$ cat config.mk
export PLATFORM = asap7
export DESIGN_NAME = dac_i2s_serializer
export DESIGN_NICKNAME = d
export VERILOG_FILES = /design/src/rtl/dac_i2s_serializer_pkg.sv /design/src/rtl/dac_i2s_serializer_fifo.sv /design/src/rtl/dac_i2s_serializer.sv
export SDC_FILE = /design/constraint.sdc
export NUM_CORES = 1
export LEC_CHECK = 0
export BUFFER_PORTS_ARGS = -buffer_cell BUFx2_ASAP7_75t_R
export CAP_MARGIN = 20
export CORE_MARGIN = 2
export CORE_UTILIZATION = 30
export CORNER = TC
export CTS_BUF_LIST = BUFx8_ASAP7_75t_R BUFx16f_ASAP7_75t_R
export DETAILED_ROUTE_END_ITERATION = 10
export GPL_ROUTABILITY_DRIVEN = 0
export SLEW_MARGIN = 40
export SYNTH_ARGS = -nofsm -noshare
export SYNTH_HDL_FRONTEND = slang
export SYNTH_HIERARCHICAL = 1
export SYNTH_MINIMUM_KEEP_SIZE = 0
export SYNTH_SLANG_ARGS = --single-unit
$ cat constraint.sdc
# times in ps, capacitances in fF
create_clock -name CLOCK_50 -period 400 [get_ports CLOCK_50]
set_clock_uncertainty 15 [all_clocks]
set_input_delay 20 -clock CLOCK_50 [delete_from_list [all_inputs] [get_ports CLOCK_50]]
set_output_delay 20 -clock CLOCK_50 [all_outputs]
set_load 1 [all_outputs]
$ cat src/rtl/dac_i2s_serializer_pkg.sv
// dac_i2s_serializer_pkg: shared sample width, stereo frame type and serializer FSM states.
package dac_i2s_serializer_pkg;

   localparam int SAMPLE_WIDTH_DEF = 16;

   typedef struct packed {
      logic signed [SAMPLE_WIDTH_DEF-1:0] left;
      logic signed [SAMPLE_WIDTH_DEF-1:0] right;
   } stereo_frame_t;

   typedef enum logic [1:0] {ALIGN, LEFT, RIGHT} dac_state_e;

endpackage

$ cat src/rtl/dac_i2s_serializer_fifo.sv
// sample_fifo: frame-wide synchronous FIFO; ready is registered so a full FIFO refuses a push
// even when a pop happens in the same cycle.
module sample_fifo #(
   parameter int WIDTH = 32,
   parameter int DEPTH = 4
) (
   input  logic             clk_i,
   input  logic             rst_ni,
   input  logic             push_i,
   input  logic             pop_i,
   input  logic [WIDTH-1:0] data_i,
   output logic [WIDTH-1:0] data_o,
   output logic             ready_o,
   output logic             empty_o
);
   localparam int AW = $clog2(DEPTH);
   localparam int CW = AW + 1;

   logic [WIDTH-1:0] mem_q [DEPTH];
   logic [AW-1:0]    wr_q, rd_q;
   logic [CW-1:0]    cnt_q, cnt_d;
   logic             ready_q, push, pop;

   assign push    = push_i & ready_q;
   assign pop     = pop_i & ~empty_o;
   assign empty_o = cnt_q == '0;
   assign ready_o = ready_q;
   assign data_o  = mem_q[rd_q];
   assign cnt_d   = cnt_q + CW'(push) - CW'(pop);

   always_ff @(posedge clk_i or negedge rst_ni) begin
      if (!rst_ni) begin
         wr_q    <= '0;
         rd_q    <= '0;
         cnt_q   <= '0;
         ready_q <= 1'b0;
      end else begin
         wr_q    <= push ? wr_q + AW'(1) : wr_q;
         rd_q    <= pop ? rd_q + AW'(1) : rd_q;
         cnt_q   <= cnt_d;
         ready_q <= cnt_d != CW'(DEPTH);
      end
   end

   always_ff @(posedge clk_i) begin
      if (push) mem_q[wr_q] <= data_i;
   end

endmodule

$ cat src/rtl/dac_i2s_serializer.sv
// dac_i2s_serializer: buffers stereo frames and shifts them out as an I2S slave, oversampling BCLK/LRCK.
// Define DAC_UNDERRUN_HOLD_EN to replay the last frame on underrun instead of outputting silence.
module dac_i2s_serializer
   import dac_i2s_serializer_pkg::*;
#(
   parameter int SAMPLE_WIDTH = SAMPLE_WIDTH_DEF,
   parameter int FIFO_DEPTH   = 4
) (
   input  logic                    CLOCK_50,
   input  logic                    RESET_N,
   input  logic [SAMPLE_WIDTH-1:0] leftSampleIn,
   input  logic [SAMPLE_WIDTH-1:0] rightSampleIn,
   input  logic                    sampleValid,
   output logic                    sampleReady,
   input  logic                    AUD_BCLK,
   input  logic                    AUD_DACLRCK,
   output logic                    AUD_DACDAT,
   output logic                    underrun,
   input  logic                    clearUnderrun
);
   localparam int FW = 2 * SAMPLE_WIDTH;
   localparam int CW = $clog2(SAMPLE_WIDTH + 1);

   logic [1:0]              bclk_sync_q, lrck_sync_q;
   logic                    bclk_prev_q, lrck_prev_q;
   dac_state_e              state_q;
   logic [SAMPLE_WIDTH-1:0] shift_q, right_hold_q;
   logic [CW-1:0]           bit_cnt_q;
   logic                    dacdat_q, underrun_q;
   logic [FW-1:0]           fifo_rd, hold_frame, frame_d;
   logic                    fifo_empty, bclk_fall, lrck_now, boundary, left_start;

   assign bclk_fall  = bclk_prev_q & ~bclk_sync_q[1];
   assign lrck_now   = lrck_sync_q[1];
   assign boundary   = bclk_fall & (lrck_now != lrck_prev_q);
   assign left_start = boundary & ~lrck_now;
   assign frame_d    = fifo_empty ? hold_frame : fifo_rd;
   assign AUD_DACDAT = dacdat_q;
   assign underrun   = underrun_q;

   sample_fifo #(.WIDTH(FW), .DEPTH(FIFO_DEPTH)) u_fifo (
      .clk_i  (CLOCK_50),
      .rst_ni (RESET_N),
      .push_i (sampleValid),
      .pop_i  (left_start),
      .data_i ({leftSampleIn, rightSampleIn}),
      .data_o (fifo_rd),
      .ready_o(sampleReady),
      .empty_o(fifo_empty)
   );

`ifdef DAC_UNDERRUN_HOLD_EN
   logic [FW-1:0] last_q;
   assign hold_frame = last_q;
   always_ff @(posedge CLOCK_50 or negedge RESET_N) begin
      if (!RESET_N) last_q <= '0;
      else if (left_start && !fifo_empty) last_q <= fifo_rd;
   end
`else
   assign hold_frame = '0;
`endif

   always_ff @(posedge CLOCK_50 or negedge RESET_N) begin
      if (!RESET_N) begin
         bclk_sync_q  <= '0;
         lrck_sync_q  <= '0;
         bclk_prev_q  <= 1'b0;
         lrck_prev_q  <= 1'b0;
         state_q      <= ALIGN;
         shift_q      <= '0;
         right_hold_q <= '0;
         bit_cnt_q    <= '0;
         dacdat_q     <= 1'b0;
         underrun_q   <= 1'b0;
      end else begin
         bclk_sync_q <= {bclk_sync_q[0], AUD_BCLK};
         lrck_sync_q <= {lrck_sync_q[0], AUD_DACLRCK};
         bclk_prev_q <= bclk_sync_q[1];
         if (bclk_fall) lrck_prev_q <= lrck_now;
         if (clearUnderrun) underrun_q <= 1'b0;
         if (left_start && fifo_empty) underrun_q <= 1'b1;
         if (bclk_fall) begin
            if (boundary) begin
               // The first BCLK of every slot carries the I2S one-bit delay.
               dacdat_q  <= 1'b0;
               bit_cnt_q <= '0;
               if (!lrck_now) begin
                  state_q      <= LEFT;
                  shift_q      <= frame_d[FW-1:SAMPLE_WIDTH];
                  right_hold_q <= frame_d[SAMPLE_WIDTH-1:0];
               end else if (state_q != ALIGN) begin
                  state_q <= RIGHT;
                  shift_q <= right_hold_q;
               end
            end else if (state_q != ALIGN && bit_cnt_q < CW'(SAMPLE_WIDTH)) begin
               dacdat_q  <= shift_q[SAMPLE_WIDTH-1];
               shift_q   <= {shift_q[SAMPLE_WIDTH-2:0], 1'b0};
               bit_cnt_q <= bit_cnt_q + CW'(1);
            end else begin
               dacdat_q <= 1'b0;
            end
         end
      end
   end

endmodule

==> Word level (Yosys, flattened, before mapping) <==
Memories as Yosys holds them, arrays and structs flattened.
Cells that the tools add are included.
{ "totals": {"wordCells": 58, "regBits": 55, "out_inout_bits": 3, "ram_bits": 128, "memories": 1} }
{ "op_classes": {"n_bitwise": 8, "n_lt_le_gt_ge": 1, "n_reduce_logical": 10, "n_eq_ne": 4, "muxes": 15, "addsub": 5} }
{ "memory_table": {"columns": ["memory", "depth", "width", "read_ports", "rd_clocked_by_memory_dff", "write_ports", "line_no", "source"], "rows": [
  ["u_fifo.mem_q", 4, 32, 1, 0, 1, "dac_i2s_serializer_fifo.sv:19", "logic [WIDTH-1:0] mem_q [DEPTH];"]
]} }
{ "op_table": {"columns": ["op", "n"], "rows": [
  ["16-bit two-way mux", 4],
  ["32-bit two-way mux", 1],
  ["5-bit two-way mux", 2],
  ["3-bit AND reduction", 3],
  ["1-bit two-way mux", 6],
  ["2-bit nonzero test", 3],
  ["5-bit by 1-bit adder with 5-bit output (second input constant)", 1],
  ["1-bit bitwise AND", 5],
  ["5-bit less-than comparator (second input constant)", 1],
  ["2-bit by 1-bit adder with 2-bit output (second input constant)", 2],
  ["2-bit two-way mux", 2],
  ["3-bit by 1-bit adder with 3-bit output", 1],
  ["3-bit logical NOT", 1],
  ["3-bit by 2-bit inequality test with 1-bit output (second input constant)", 1],
  ["3-bit inequality test (second input constant)", 1],
  ["1-bit NOT", 3],
  ["3-bit by 1-bit subtractor with 3-bit output", 1],
  ["1-bit logical AND", 2],
  ["2-bit by 1-bit inequality test with 1-bit output (second input constant)", 1],
  ["2-bit AND reduction", 1],
  ["1-bit inequality test", 1]
]} }

==> Longest topological paths before layout <==
Gate-level depths: netlist of run 1.
{ "logic_depth": {"word_depth": 7, "depth_mapped": 12} }

==> Cells and area by module <==
Netlist of run 1, hierarchy kept.
{ "modules_own_cells": {"columns": ["mod", "n_inst", "seq_area_each_um2", "cells_per_inst", "area_per_inst_um2"], "rows": [
  ["sample_fifo", 1, 40.357, 698, 92.408],
  ["dac_i2s_serializer", 1, 17.817, 238, 34.759]
]} }

==> Worst setup path after synthesis of run 1 <==
No wires, ideal clock.
{ "synth_path": {"path_type": "register -> register", "startpoint": "register lrck_sync_q[1]", "endpoint": "register u_fifo.ready_q (netlist: u_fifo/ready_o)", "setup_slack_ps": -42.6, "period_less_slack_ps": 442.6, "arrival_time_ps": 409.0, "setup_ps": 18.6, "n_path_buf": 1, "path_stages_with_launch": 12, "required_ps": 366.4, "cell_sequence": "DFFASRHQNx1 -> XNOR2x1 -> NOR3x2 -> NAND2x2 -> INVx4 -> BUFx12f -> INVx1 -> XNOR2x2 -> NOR2x1 -> FAx1 -> NAND2x1 -> OR2x2"} }
{ "synth_via": {"elab_chain_len": 6} }
{ "synth_rtl": {"columns": ["item", "line_no", "source"], "rows": [
  ["start: declaration", "dac_i2s_serializer.sv:24", "logic [1:0] bclk_sync_q, lrck_sync_q;"],
  ["start signal: assignment", "dac_i2s_serializer.sv:77", "lrck_sync_q <= {lrck_sync_q[0], AUD_DACLRCK};"],
  ["1-bit inequality test", "dac_i2s_serializer.sv:35", "assign boundary = bclk_fall & (lrck_now != lrck_prev_q);"],
  ["1-bit bitwise AND", "dac_i2s_serializer.sv:35", null],
  ["1-bit bitwise AND *", "dac_i2s_serializer.sv:36", "assign left_start = boundary & ~lrck_now;"],
  ["via left_start", "dac_i2s_serializer.sv:31", "logic fifo_empty, bclk_fall, lrck_now, boundary, left_start;"],
  ["1-bit bitwise AND *", "dac_i2s_serializer_fifo.sv:25", "assign pop = pop_i & ~empty_o;"],
  ["3-bit by 1-bit subtractor with 3-bit output *", "dac_i2s_serializer_fifo.sv:29", "assign cnt_d = cnt_q + CW'(push) - CW'(pop);"],
  ["3-bit inequality test *", "dac_i2s_serializer_fifo.sv:41", "ready_q <= cnt_d != CW'(DEPTH);"],
  ["end signal: assignment", "dac_i2s_serializer_fifo.sv:41", null],
  ["end: declaration", "dac_i2s_serializer_fifo.sv:22", "logic ready_q, push, pop;"]
]} }
Mark *: on every way through the listed nets, which the timed path passes. The rest lies on a longest branch.
A chain may end at the register's enable or synchronous reset.

==> Final worst setup path of run 1 <==
{ "layout_path": {"startpoint": "register lrck_prev_q", "endpoint": "register u_fifo.ready_q (netlist: u_fifo/ready_o)"} }
{ "layout_via": {"elab_chain_len": 6} }
{ "layout_rtl": {"columns": ["item", "line_no", "source"], "rows": [
  ["start: declaration", "dac_i2s_serializer.sv:25", "logic bclk_prev_q, lrck_prev_q;"],
  ["start signal: assignment", "dac_i2s_serializer.sv:79", "if (bclk_fall) lrck_prev_q <= lrck_now;"],
  ["1-bit inequality test", "dac_i2s_serializer.sv:35", null],
  ["1-bit bitwise AND", "dac_i2s_serializer.sv:35", null],
  ["1-bit bitwise AND", "dac_i2s_serializer.sv:36", null],
  ["1-bit bitwise AND", "dac_i2s_serializer_fifo.sv:25", null],
  ["3-bit by 1-bit subtractor with 3-bit output", "dac_i2s_serializer_fifo.sv:29", null],
  ["3-bit inequality test", "dac_i2s_serializer_fifo.sv:41", null]
]} }
No other way between the ends.

==> results.sh, run 1 <==
export IMPL_outcome="completed"
export IMPL_syn_inst=936
export IMPL_io_pins=41
export IMPL_cp_arrival_ps=430
export IMPL_drtIter0Drc=210
export IMPL_vias=8413
export IMPL_hold_viol=0
export IMPL_ys_flop_type="DFFHQNx1"
export IMPL_grt_max_degree=65
export IMPL_stdcell_area_um2=149
export IMPL_clk_latency_ps=82
export IMPL_rsz0062_at_grt="false"
export IMPL_netlist_area_um2=127
export IMPL_n_fill_cell=1949
export IMPL_drv_slew=0
export IMPL_async_reset_ff_share_pct=30.1
export IMPL_period_share_pct=96.7
export IMPL_final_cell_mix="BUFx2, NOR2x1, DFFHQNx1, AO21x2"
export IMPL_final_min_clock_period_ps=387
export IMPL_setup_tns_ps=0
export IMPL_cts_sinks=183
export IMPL_regToRegStartpoint="lrck_prev_q"
export IMPL_startpoint="lrck_prev_q"
export IMPL_slew_headroom_pct=53.8
export IMPL_worst_slew_pin_slew_ps=148
export IMPL_cts_made_buffers=17
export IMPL_instances_no_fill=1318
export IMPL_start_util_pct=30.6
export IMPL_dpl_cell_count=1135
export IMPL_gr_total_overflow=0
export IMPL_areaGrowthSynthToFinish_pct=17.1
export IMPL_synth_comb_area_leader="compound AO/OA/AOI/OAI gates"
export IMPL_die_x_um=24.6
export IMPL_dp_hpwl_mm=1.50
export IMPL_path_clk_slew_ps=15
export IMPL_finalSetupViolCount=0
export IMPL_drive_gt1_share_pct=35.8
export IMPL_register_area_um2=58.2
export IMPL_core_area_um2=416
export IMPL_powerDensity_nw_per_um2=19900
export IMPL_cts_max_path_buffers=2
export IMPL_cap_violations=0
export IMPL_yosys_warnings=33
export IMPL_ys_types=39
export IMPL_worst_setup_path_type="flip-flop to flip-flop"
export IMPL_crit_chain="XNOR2x1 > NOR3x2 > NAND2x2 > INVx4 > INVx5 > XNOR2x2 > NOR2x1 > FAx1 > NAND2x1 > OR2x2"
export IMPL_cp_end_kind="flip-flop"
export IMPL_place_area_um2=131
export IMPL_avgSynthCellArea_um2=0.136
export IMPL_r2r_end="u_fifo/ready_o"
export IMPL_multi_input_area_um2=56.0
export IMPL_min_path_type="primary input to flip-flop"
export IMPL_ys_seq_elements=183
export IMPL_grtUsageTotal_pct=4.88
export IMPL_vias_per_cell=6.38
export IMPL_final_util_pct=35.8
export IMPL_grt_pass1_wl_mm=3.89
export IMPL_critical_path_endpoint="u_fifo/ready_o"
export IMPL_first_pass_iters=4
export IMPL_die_y_um=24.6
export IMPL_wl_mm=2.42
export IMPL_die_area_um2=605
export IMPL_synthSimpleGateAreaFrac_pct=19.4
export IMPL_grt_pass1_vias=7840
export IMPL_max_vdd_ir_drop_mv=5.15
export IMPL_cpMaxStageDelayCell="DFFASRHQNx1"
export IMPL_cp_data_required_time_ps=443
export IMPL_final_common_cell="BUFx2"
export IMPL_cp_max_fo=7
export IMPL_cts_tree="done"
export IMPL_io_buffers=40
export IMPL_drc=0
export IMPL_cp_start_kind="flip-flop"
export IMPL_power_leakage_uw=0.114
export IMPL_r2r_setup_slack_ps=13
export IMPL_antenna_cells=0
export IMPL_cpPeakStageDelay_ps=70
export IMPL_synthAdderAreaFrac_pct=0.161
export IMPL_final_nets=1195
export IMPL_synth_xor_area_share_pct=1.15
export IMPL_max_freq_mhz=2580
export IMPL_post_cts_setup_buffer_count=0
export IMPL_ctsRootBufferMaster="BUFx8"
export IMPL_htreeDepth=4
export IMPL_yosysSeqAreaShare_pct=45.7
export IMPL_synth_compound_area_share_pct=23.4
export IMPL_ant_nets=0
export IMPL_rows=75
export IMPL_rr_worst_depth=10
export IMPL_wl_per_cell_um=1.83
==> cells in the mapped netlist (14+ instances only) <==
cell	number	share of area, %
BUFx12f	16	3.3
AO21x1	111	7.6
INVx1	110	3.8
BUFx3	16	1.1
DFFHQNx1	128	29
NAND2x1	56	3.9
AO221x1	14	1.6
DFFASRHQNx1	55	16
BUFx2	25	1.4
AND3x1	20	1.4
AND4x1	16	1.3
AO21x2	120	9.6
OA211x2	33	3.0
NOR2x1	163	11
==> worst min path at each step <==
stage	start	depth (start not counted)	slack, ps	endpoint
4_1_cts	rightSampleIn[12]	5	0.2	u_fifo/mem_q[1][12]
5_1_grt	rightSampleIn[12]	5	2	u_fifo/mem_q[1][12]
2_1_floorplan	RESET_N	0	-16	AUD_DACDAT
6_report	rightSampleIn[12]	5	3	u_fifo/mem_q[1][12]
3_5_place_dp	AUD_BCLK	1	11	bclk_sync_q[0]
3_3_place_gp	AUD_DACLRCK	1	11	lrck_sync_q[0]
==> flip-flops by register name (all words and copies together) (netlist names) <==
register and cells:
u_fifo/mem_q 128, right_hold_q 16, shift_q 16, bit_cnt_q 5, u_fifo/cnt_q 3, bclk_sync_q 2
lrck_sync_q 2, state_q 2, u_fifo/rd_q 2, u_fifo/wr_q 2, AUD_DACDAT 1, bclk_prev_q 1
lrck_prev_q 1, u_fifo/ready_o 1, underrun 1
==> stage by stage <==
stage / total power, uW / setup WS (ps) / hold WS (ps)
after floorplan: 2290 / -23.4 / -16.2
after global placement: 2340 / 20.9 / 10.7
after detailed placement: 2350 / 17.4 / 10.7
after CTS: 2980 / 12.2 / 0.205
after global routing: 3080 / 1.36 / 1.71
final: 2960 / 13.1 / 2.62
==> power by group <==
group	total (uW)	internal (uW)	switching, uW
sequential	1180	988	192
clock	551	320	231
combinational	1230	678	555
==> routing by layer <==
metal  track usage, %  wire length, um  up-vias
M5               1.46               65        0
M1                  -                -     3456
M2               11.5             1060     4642
M6                  0                0        0
M3               9.55             1170      270
M4               1.24              123       45
M7                  0                0        -
==> area by class of cell <==
class / count / share of cell area, %
tap: 150 / 2.94
timing repair buffer: 208 / 10.7
clock buffer: 19 / 3.90
clock inverter: 12 / 0.646
tie: 55 / 1.62
multi-input combinational: 577 / 37.6
inverter: 114 / 3.48
sequential: 183 / 39.1
==> what timing repair did <==
item | in CTS | in global routing
hold buffers | 152 | 0
setup endpoints to repair | 0 | 0
endpoints found under the hold margin | 189 | 0
==> cell families after synthesis <==
kind of cell,Yosys count
AO/OA/AOI/OAI,293
AND/OR/NAND/NOR,274
flip-flops,183
buffers and inverters,174
XOR/XNOR,9
other,2
adder cells (fa/ha/maj),1
==> worst max-delay path: cells and delay by family, from the launching register on <==
kind,cells,cell delay [ps]
XOR/XNOR,2,80
AND/OR/NAND/NOR,5,117
buffers and inverters,2,20
adder cells (fa/ha/maj),1,63
flip-flops,1,70
(Power assumes the default switching activity.)
==> inputs of run 2 (changes only) <==
--- a/config.mk
+++ b/config.mk
@@ -5,15 +5,15 @@
 export SDC_FILE = /design/constraint.sdc
 export NUM_CORES = 1
 export LEC_CHECK = 0
-export BUFFER_PORTS_ARGS = -buffer_cell BUFx2_ASAP7_75t_R
-export CAP_MARGIN = 20
+export CAP_MARGIN = 10
 export CORE_MARGIN = 2
 export CORE_UTILIZATION = 30
 export CORNER = TC
 export CTS_BUF_LIST = BUFx8_ASAP7_75t_R BUFx16f_ASAP7_75t_R
 export DETAILED_ROUTE_END_ITERATION = 10
+export DONT_BUFFER_PORTS = 1
 export GPL_ROUTABILITY_DRIVEN = 0
-export SLEW_MARGIN = 40
+export SLEW_MARGIN = 20
 export SYNTH_ARGS = -nofsm -noshare
 export SYNTH_HDL_FRONTEND = slang
 export SYNTH_HIERARCHICAL = 1
==> run 2 against run 1 <==
Effect of this change:
- final cell count grew 3.5%
- design area grew 3.0%
- count of clock-buffer cells in the layout is the same
- global-route usage grew 0.053 points
- via count grew 1.9%
- largest cell class unchanged
- combinational power grew 7%
- sequential power is essentially flat
- die area is the same
- largest power group unchanged
- worst setup slack gained 13 ps
- hold slack gained 0.70 ps
- clock power grew 6.0%
==> results.sh, run 2 (same netlist as run 1, synthesis figures left out) <==
export IMPL_outcome="completed"
export IMPL_final_cell_mix="BUFx2, NOR2x1, DFFHQNx1, AO21x2, AO21x1"
export IMPL_regToRegStartpoint="lrck_prev_q"
export IMPL_cp_max_fo=7
export IMPL_htreeDepth=4
export IMPL_cts_tree="done"
export IMPL_die_area_um2=605
export IMPL_start_util_pct=30.6
export IMPL_drive_gt1_share_pct=38.4
export IMPL_rows=75
export IMPL_regMostFlops="u_fifo/mem_q"
export IMPL_final_min_clock_period_ps=374
export IMPL_cp_start_kind="flip-flop"
export IMPL_min_path_type="primary input to flip-flop"
export IMPL_post_cts_resized=0
export IMPL_dp_slack_ps=17.2
export IMPL_cap_violations=0
export IMPL_areaGrowthSynthToFinish_pct=20.6
export IMPL_path_clk_slew_ps=15
export IMPL_vias_per_cell=6.29
export IMPL_largest_reg_flops=128
export IMPL_finalSetupViolCount=0
export IMPL_final_common_cell="BUFx2"
export IMPL_n_fill_cell=1963
export IMPL_cp_data_required_time_ps=442
export IMPL_r2r_end="u_fifo/ready_o"
export IMPL_max_freq_mhz=2670
export IMPL_grtUsageTotal_pct=4.93
export IMPL_dp_hpwl_mm=1.51
export IMPL_power_leakage_uw=0.118
export IMPL_wl_per_cell_um=1.82
export IMPL_cts_sinks=183
export IMPL_hold_viol=0
export IMPL_drtIter0Drc=195
export IMPL_period_share_pct=93.5
export IMPL_worst_setup_path_type="flip-flop to flip-flop"
export IMPL_die_x_um=24.6
export IMPL_drc=0
export IMPL_worst_slew_pin_slew_ps=162
export IMPL_layout_setup_ws_ps=25.9
export IMPL_ant_nets=0
export IMPL_rsz0062_at_grt="false"
export IMPL_cp_arrival_ps=417
export IMPL_vias=8574
export IMPL_die_y_um=24.6
export IMPL_cts_made_buffers=17
export IMPL_min_to="underrun"
export IMPL_grt_pass1_wl_mm=3.91
export IMPL_grt_pass1_vias=7963
export IMPL_core_area_um2=416
export IMPL_holdPathStages=6
export IMPL_rr_worst_depth=11
export IMPL_wl_mm=2.48
export IMPL_io_buffers=0
export IMPL_r2r_setup_slack_ps=26
export IMPL_min_delay_start="clearUnderrun"
export IMPL_max_vdd_ir_drop_mv=4.98
export IMPL_first_pass_iters=4
export IMPL_cp_end_kind="flip-flop"
export IMPL_drv_slew=0
export IMPL_antenna_cells=0
export IMPL_clk_latency_ps=86
export IMPL_slew_headroom_pct=49.3
export IMPL_cts_max_path_buffers=2
export IMPL_powerDensity_nw_per_um2=20000
export IMPL_final_nets=1240
export IMPL_top_regs="u_fifo/mem_q (128), right_hold_q (16), shift_q (16)"
export IMPL_io_pins=41
export IMPL_gr_total_overflow=0
export IMPL_ctsRootBufferMaster="BUFx8"
export IMPL_final_util_pct=36.9
export IMPL_grt_max_degree=73
==> run 2: layer usage <==
layer  wire, um  vias up  GRT usage [%]
M2         1030     4710           10.7
M6            0        0              0
M7            0        -              0
M4          128       54           1.37
M3         1260      263           10.2
M1            -     3547              -
M5           71        0           1.60
==> run 2: what timing repair did <==
action | CTS | global route
setup buffers | 0 | 1
endpoints found under the hold margin | 192 | 1
endpoints found under the setup margin | 0 | 1
hold buffers | 229 | 3
==> run 2: critical path, cell delays in order, from the launching register on <==
cell,delay (ps)
DFFASRHQNx1,68
XNOR2x1,28
BUFx6f,24
NOR3x2,19
NAND2x2,24
INVx4,11
INVx5,8
XNOR2x2,34
NOR2x1,13
FAx1,62
NAND2x1,20
OR2x2,22
==> run 2: stage by stage <==
step / TNS [ps] / cell area (um2) / power, uW / hold slack, ps / std cells
floorplan: -31.1 / 130 / 2290 / -16.2 / 989
global placement: 0 / 128 / 2330 / -10.1 / 1099
detailed placement: 0 / 128 / 2340 / -9.88 / 1099
CTS: 0 / 153 / 3080 / -37.3 / 1360
global route: 0 / 153 / 3180 / 1.02 / 1364
finish: 0 / 153 / 3070 / 3.32 / 1364
==> run 2: how the worst max path moves through the flow <==
stage / start / endpoint / slack, ps / cells past startpoint
floorplan: lrck_sync_q[1] / u_fifo/ready_o / -23 / 11
global placement: lrck_prev_q / u_fifo/ready_o / 19 / 10
detailed placement: lrck_prev_q / u_fifo/ready_o / 17 / 10
CTS: lrck_prev_q / u_fifo/ready_o / 9 / 10
global route: lrck_prev_q / u_fifo/ready_o / 13 / 11
finish: lrck_prev_q / u_fifo/ready_o / 26 / 11
==> run 2: where the power goes <==
| group | internal (uW) | total, uW | switching [uW] |
|---|---|---|---|
| clock network | 336 | 584 | 248 |
| logic | 732 | 1310 | 576 |
| registers | 988 | 1180 | 189 |
| total | 2060 | 3070 | 1010 |
==> run 2: area by class of cell <==
class / count / area [um2] / area share, %
clock buffer: 19 / 5.95 / 3.88
clock inverter: 13 / 1.94 / 1.26
inverter: 114 / 5.18 / 3.37
multi-input combinational: 577 / 56.0 / 36.5
sequential: 183 / 58.2 / 37.9
tap: 150 / 4.37 / 2.85
tie: 55 / 2.41 / 1.57
timing repair buffer: 253 / 19.4 / 12.6
==> inputs of run 3 (changes only) <==
--- a/config.mk
+++ b/config.mk
@@ -13,6 +13,7 @@
 export DETAILED_ROUTE_END_ITERATION = 10
 export DONT_BUFFER_PORTS = 1
 export GPL_ROUTABILITY_DRIVEN = 0
+export RECOVER_POWER = 100
 export SLEW_MARGIN = 20
 export SYNTH_ARGS = -nofsm -noshare
 export SYNTH_HDL_FRONTEND = slang
==> run 3 against run 2 <==
Effect of this change:
- critical endpoint is now shift_q[10]
- maximum frequency is 1.6% lower
- via count rose by 0.27%
- sequential power is essentially flat
==> results.sh, run 3 (same netlist as run 1, synthesis figures left out) <==
export IMPL_outcome="completed"
export IMPL_hold_ws_ps=2.66
export IMPL_cap_violations=0
export IMPL_min_delay_start="clearUnderrun"
export IMPL_wl_per_cell_um=1.81
export IMPL_instances_no_fill=1364
export IMPL_first_pass_iters=4
export IMPL_crit_chain="BUFx2 > BUFx3 > OA211x2 > AO21x1 > AO221x1 > AND4x1 > AO21x1"
export IMPL_ant_nets=0
export IMPL_drv_slew=0
export IMPL_slew_headroom_pct=20.2
export IMPL_cpPeakStageDelay_ps=78
export IMPL_max_vdd_ir_drop_mv=4.98
export IMPL_antenna_cells=0
export IMPL_cpMaxStageDelayCell="BUFx3"
export IMPL_power_leakage_uw=0.116
export IMPL_p_clk_share_pct=19.1
export IMPL_largest_reg_flops=128
export IMPL_io_pins=41
export IMPL_core_area_um2=416
export IMPL_finalSetupViolCount=0
export IMPL_io_buffers=0
export IMPL_setup_tns_ps=0
export IMPL_cp_start_kind="flip-flop"
export IMPL_drc=0
export IMPL_layout_setup_ws_ps=19.7
export IMPL_post_cts_resized=0
export IMPL_grt_pass1_wl_mm=3.91
export IMPL_cp_arrival_ps=422
export IMPL_areaGrowthSynthToFinish_pct=20.0
export IMPL_cts_made_buffers=17
export IMPL_cp_max_fo=40
export IMPL_start_util_pct=30.6
export IMPL_p_comb_share_pct=42.5
export IMPL_p_switching_uw=1010
export IMPL_grtUsageTotal_pct=4.93
export IMPL_htreeDepth=4
export IMPL_r2r_setup_slack_ps=20
export IMPL_crit_top_cell="AO21x1"
export IMPL_clk_latency_ps=85
export IMPL_place_area_um2=128
export IMPL_worst_setup_path_type="flip-flop to flip-flop"
export IMPL_power_frac_seq_pct=38.4
export IMPL_wl_mm=2.48
export IMPL_drtIter0Drc=194
export IMPL_dpl_cell_count=1099
export IMPL_final_cell_mix="BUFx2, NOR2x1, DFFHQNx1, AO21x2"
export IMPL_gr_total_overflow=0
export IMPL_final_min_clock_period_ps=380
export IMPL_rsz0062_at_grt="false"
export IMPL_intPower_uw=2050
export IMPL_startpoint="u_fifo/rd_q[0]"
export IMPL_top_regs="u_fifo/mem_q (128), right_hold_q (16), shift_q (16)"
export IMPL_die_y_um=24.6
export IMPL_hold_viol=0
export IMPL_stdcell_area_um2=153
export IMPL_drive_gt1_share_pct=38.0
export IMPL_dp_hpwl_mm=1.51
export IMPL_powerDensity_nw_per_um2=20000
export IMPL_cts_tree="done"
export IMPL_period_share_pct=95.1
export IMPL_die_x_um=24.6
export IMPL_die_area_um2=605
export IMPL_cp_data_required_time_ps=442
export IMPL_path_clk_slew_ps=15
export IMPL_cts_sinks=183
export IMPL_rows=75
export IMPL_vias_per_cell=6.30
export IMPL_worst_slew_pin_slew_ps=255
export IMPL_cp_end_kind="flip-flop"
export IMPL_final_common_cell="BUFx2"
export IMPL_cts_max_path_buffers=2
export IMPL_regToRegStartpoint="u_fifo/rd_q[0]"
export IMPL_max_freq_mhz=2630
export IMPL_rr_worst_depth=7
export IMPL_grt_max_degree=73
export IMPL_dp_slack_ps=17.2
export IMPL_r2r_end="shift_q[10]"
export IMPL_vias=8597
export IMPL_critical_path_endpoint="shift_q[10]"
export IMPL_min_path_type="primary input to flip-flop"
export IMPL_regMostFlops="u_fifo/mem_q"
export IMPL_ctsRootBufferMaster="BUFx8"
export IMPL_final_nets=1240
export IMPL_grt_pass1_vias=7963
export IMPL_p_sw_share_pct=33.0
-- run 3: cell types whose count changed in the layout (fill, tap and decap cells not counted) --
cell    delta
AND4x1     +3
INVx2      -1
AND4x2     -3
BUFx3      -5
BUFx2     +12
BUFx6f     -6
INVx1      +2
INVx5      -1
BUFx10     -1
-- run 3: final cells by class --
type | instances | area (um2)
sequential | 183 | 58.2
tie | 55 | 2.41
timing repair buffer | 253 | 18.7
inverter | 114 | 5.10
fill | 1970 | 263
multi-input combinational | 577 | 55.9
tap | 150 | 4.37
clock inverter | 13 | 1.94
clock buffer | 19 | 5.95
-- run 3: how the worst min path moves through the flow --
stage                    endpoint  slack [ps]  cells past startpoint
2_1_floorplan          AUD_DACDAT         -16                      0
3_3_place_gp       bclk_sync_q[0]         -10                      0
3_5_place_dp       bclk_sync_q[0]         -10                      0
4_1_cts            bclk_sync_q[0]         -37                      3
5_1_grt        u_fifo/mem_q[2][3]           1                      5
6_report                 underrun           3                      6
-- run 3: power by group through the flow --
stage / sequential, uW / clock (uW) / combinational, uW
after detailed placement: 1190 / 0 / 1150
after CTS: 1180 / 592 / 1310
final: 1170 / 584 / 1300
after floorplan: 1180 / 0 / 1110
after global placement: 1190 / 0 / 1140
after global routing: 1190 / 607 / 1370
-- run 3: worst max-delay path: cells and delay by family (launching register included) --
kind / cells / cell delay [ps]
buffers and inverters: 2 / 130
AO/OA/AOI/OAI: 4 / 109
flip-flops: 1 / 58
AND/OR/NAND/NOR: 1 / 31
-- run 3: what timing repair did --
item | in CTS | in global routing
endpoints found under the setup margin | 0 | 1
hold buffers | 229 | 3
setup buffers | 0 | 1
hold endpoints to repair | 192 | 1
-- run 3: routing by layer --
| metal | track usage [%] | vias to the layer above | wire [um] | part of all wire (%) |
|---|---|---|---|---|
| M1 | - | 3547 | - | - |
| M2 | 10.7 | 4729 | 1030 | 41 |
| M3 | 10.2 | 269 | 1250 | 50 |
| M4 | 1.37 | 52 | 131 | 5.3 |
| M5 | 1.60 | 0 | 70 | 2.8 |
| M6 | 0 | 0 | 0 | 0 |
| M7 | 0 | - | 0 | 0 |
-- run 3: stage by stage --
stage,util (%),total power (uW)
after floorplan,-,2290
after global routing,36.7,3170
final,36.7,3060
after global placement,30.9,2330
after detailed placement,30.9,2340
after CTS,36.8,3080
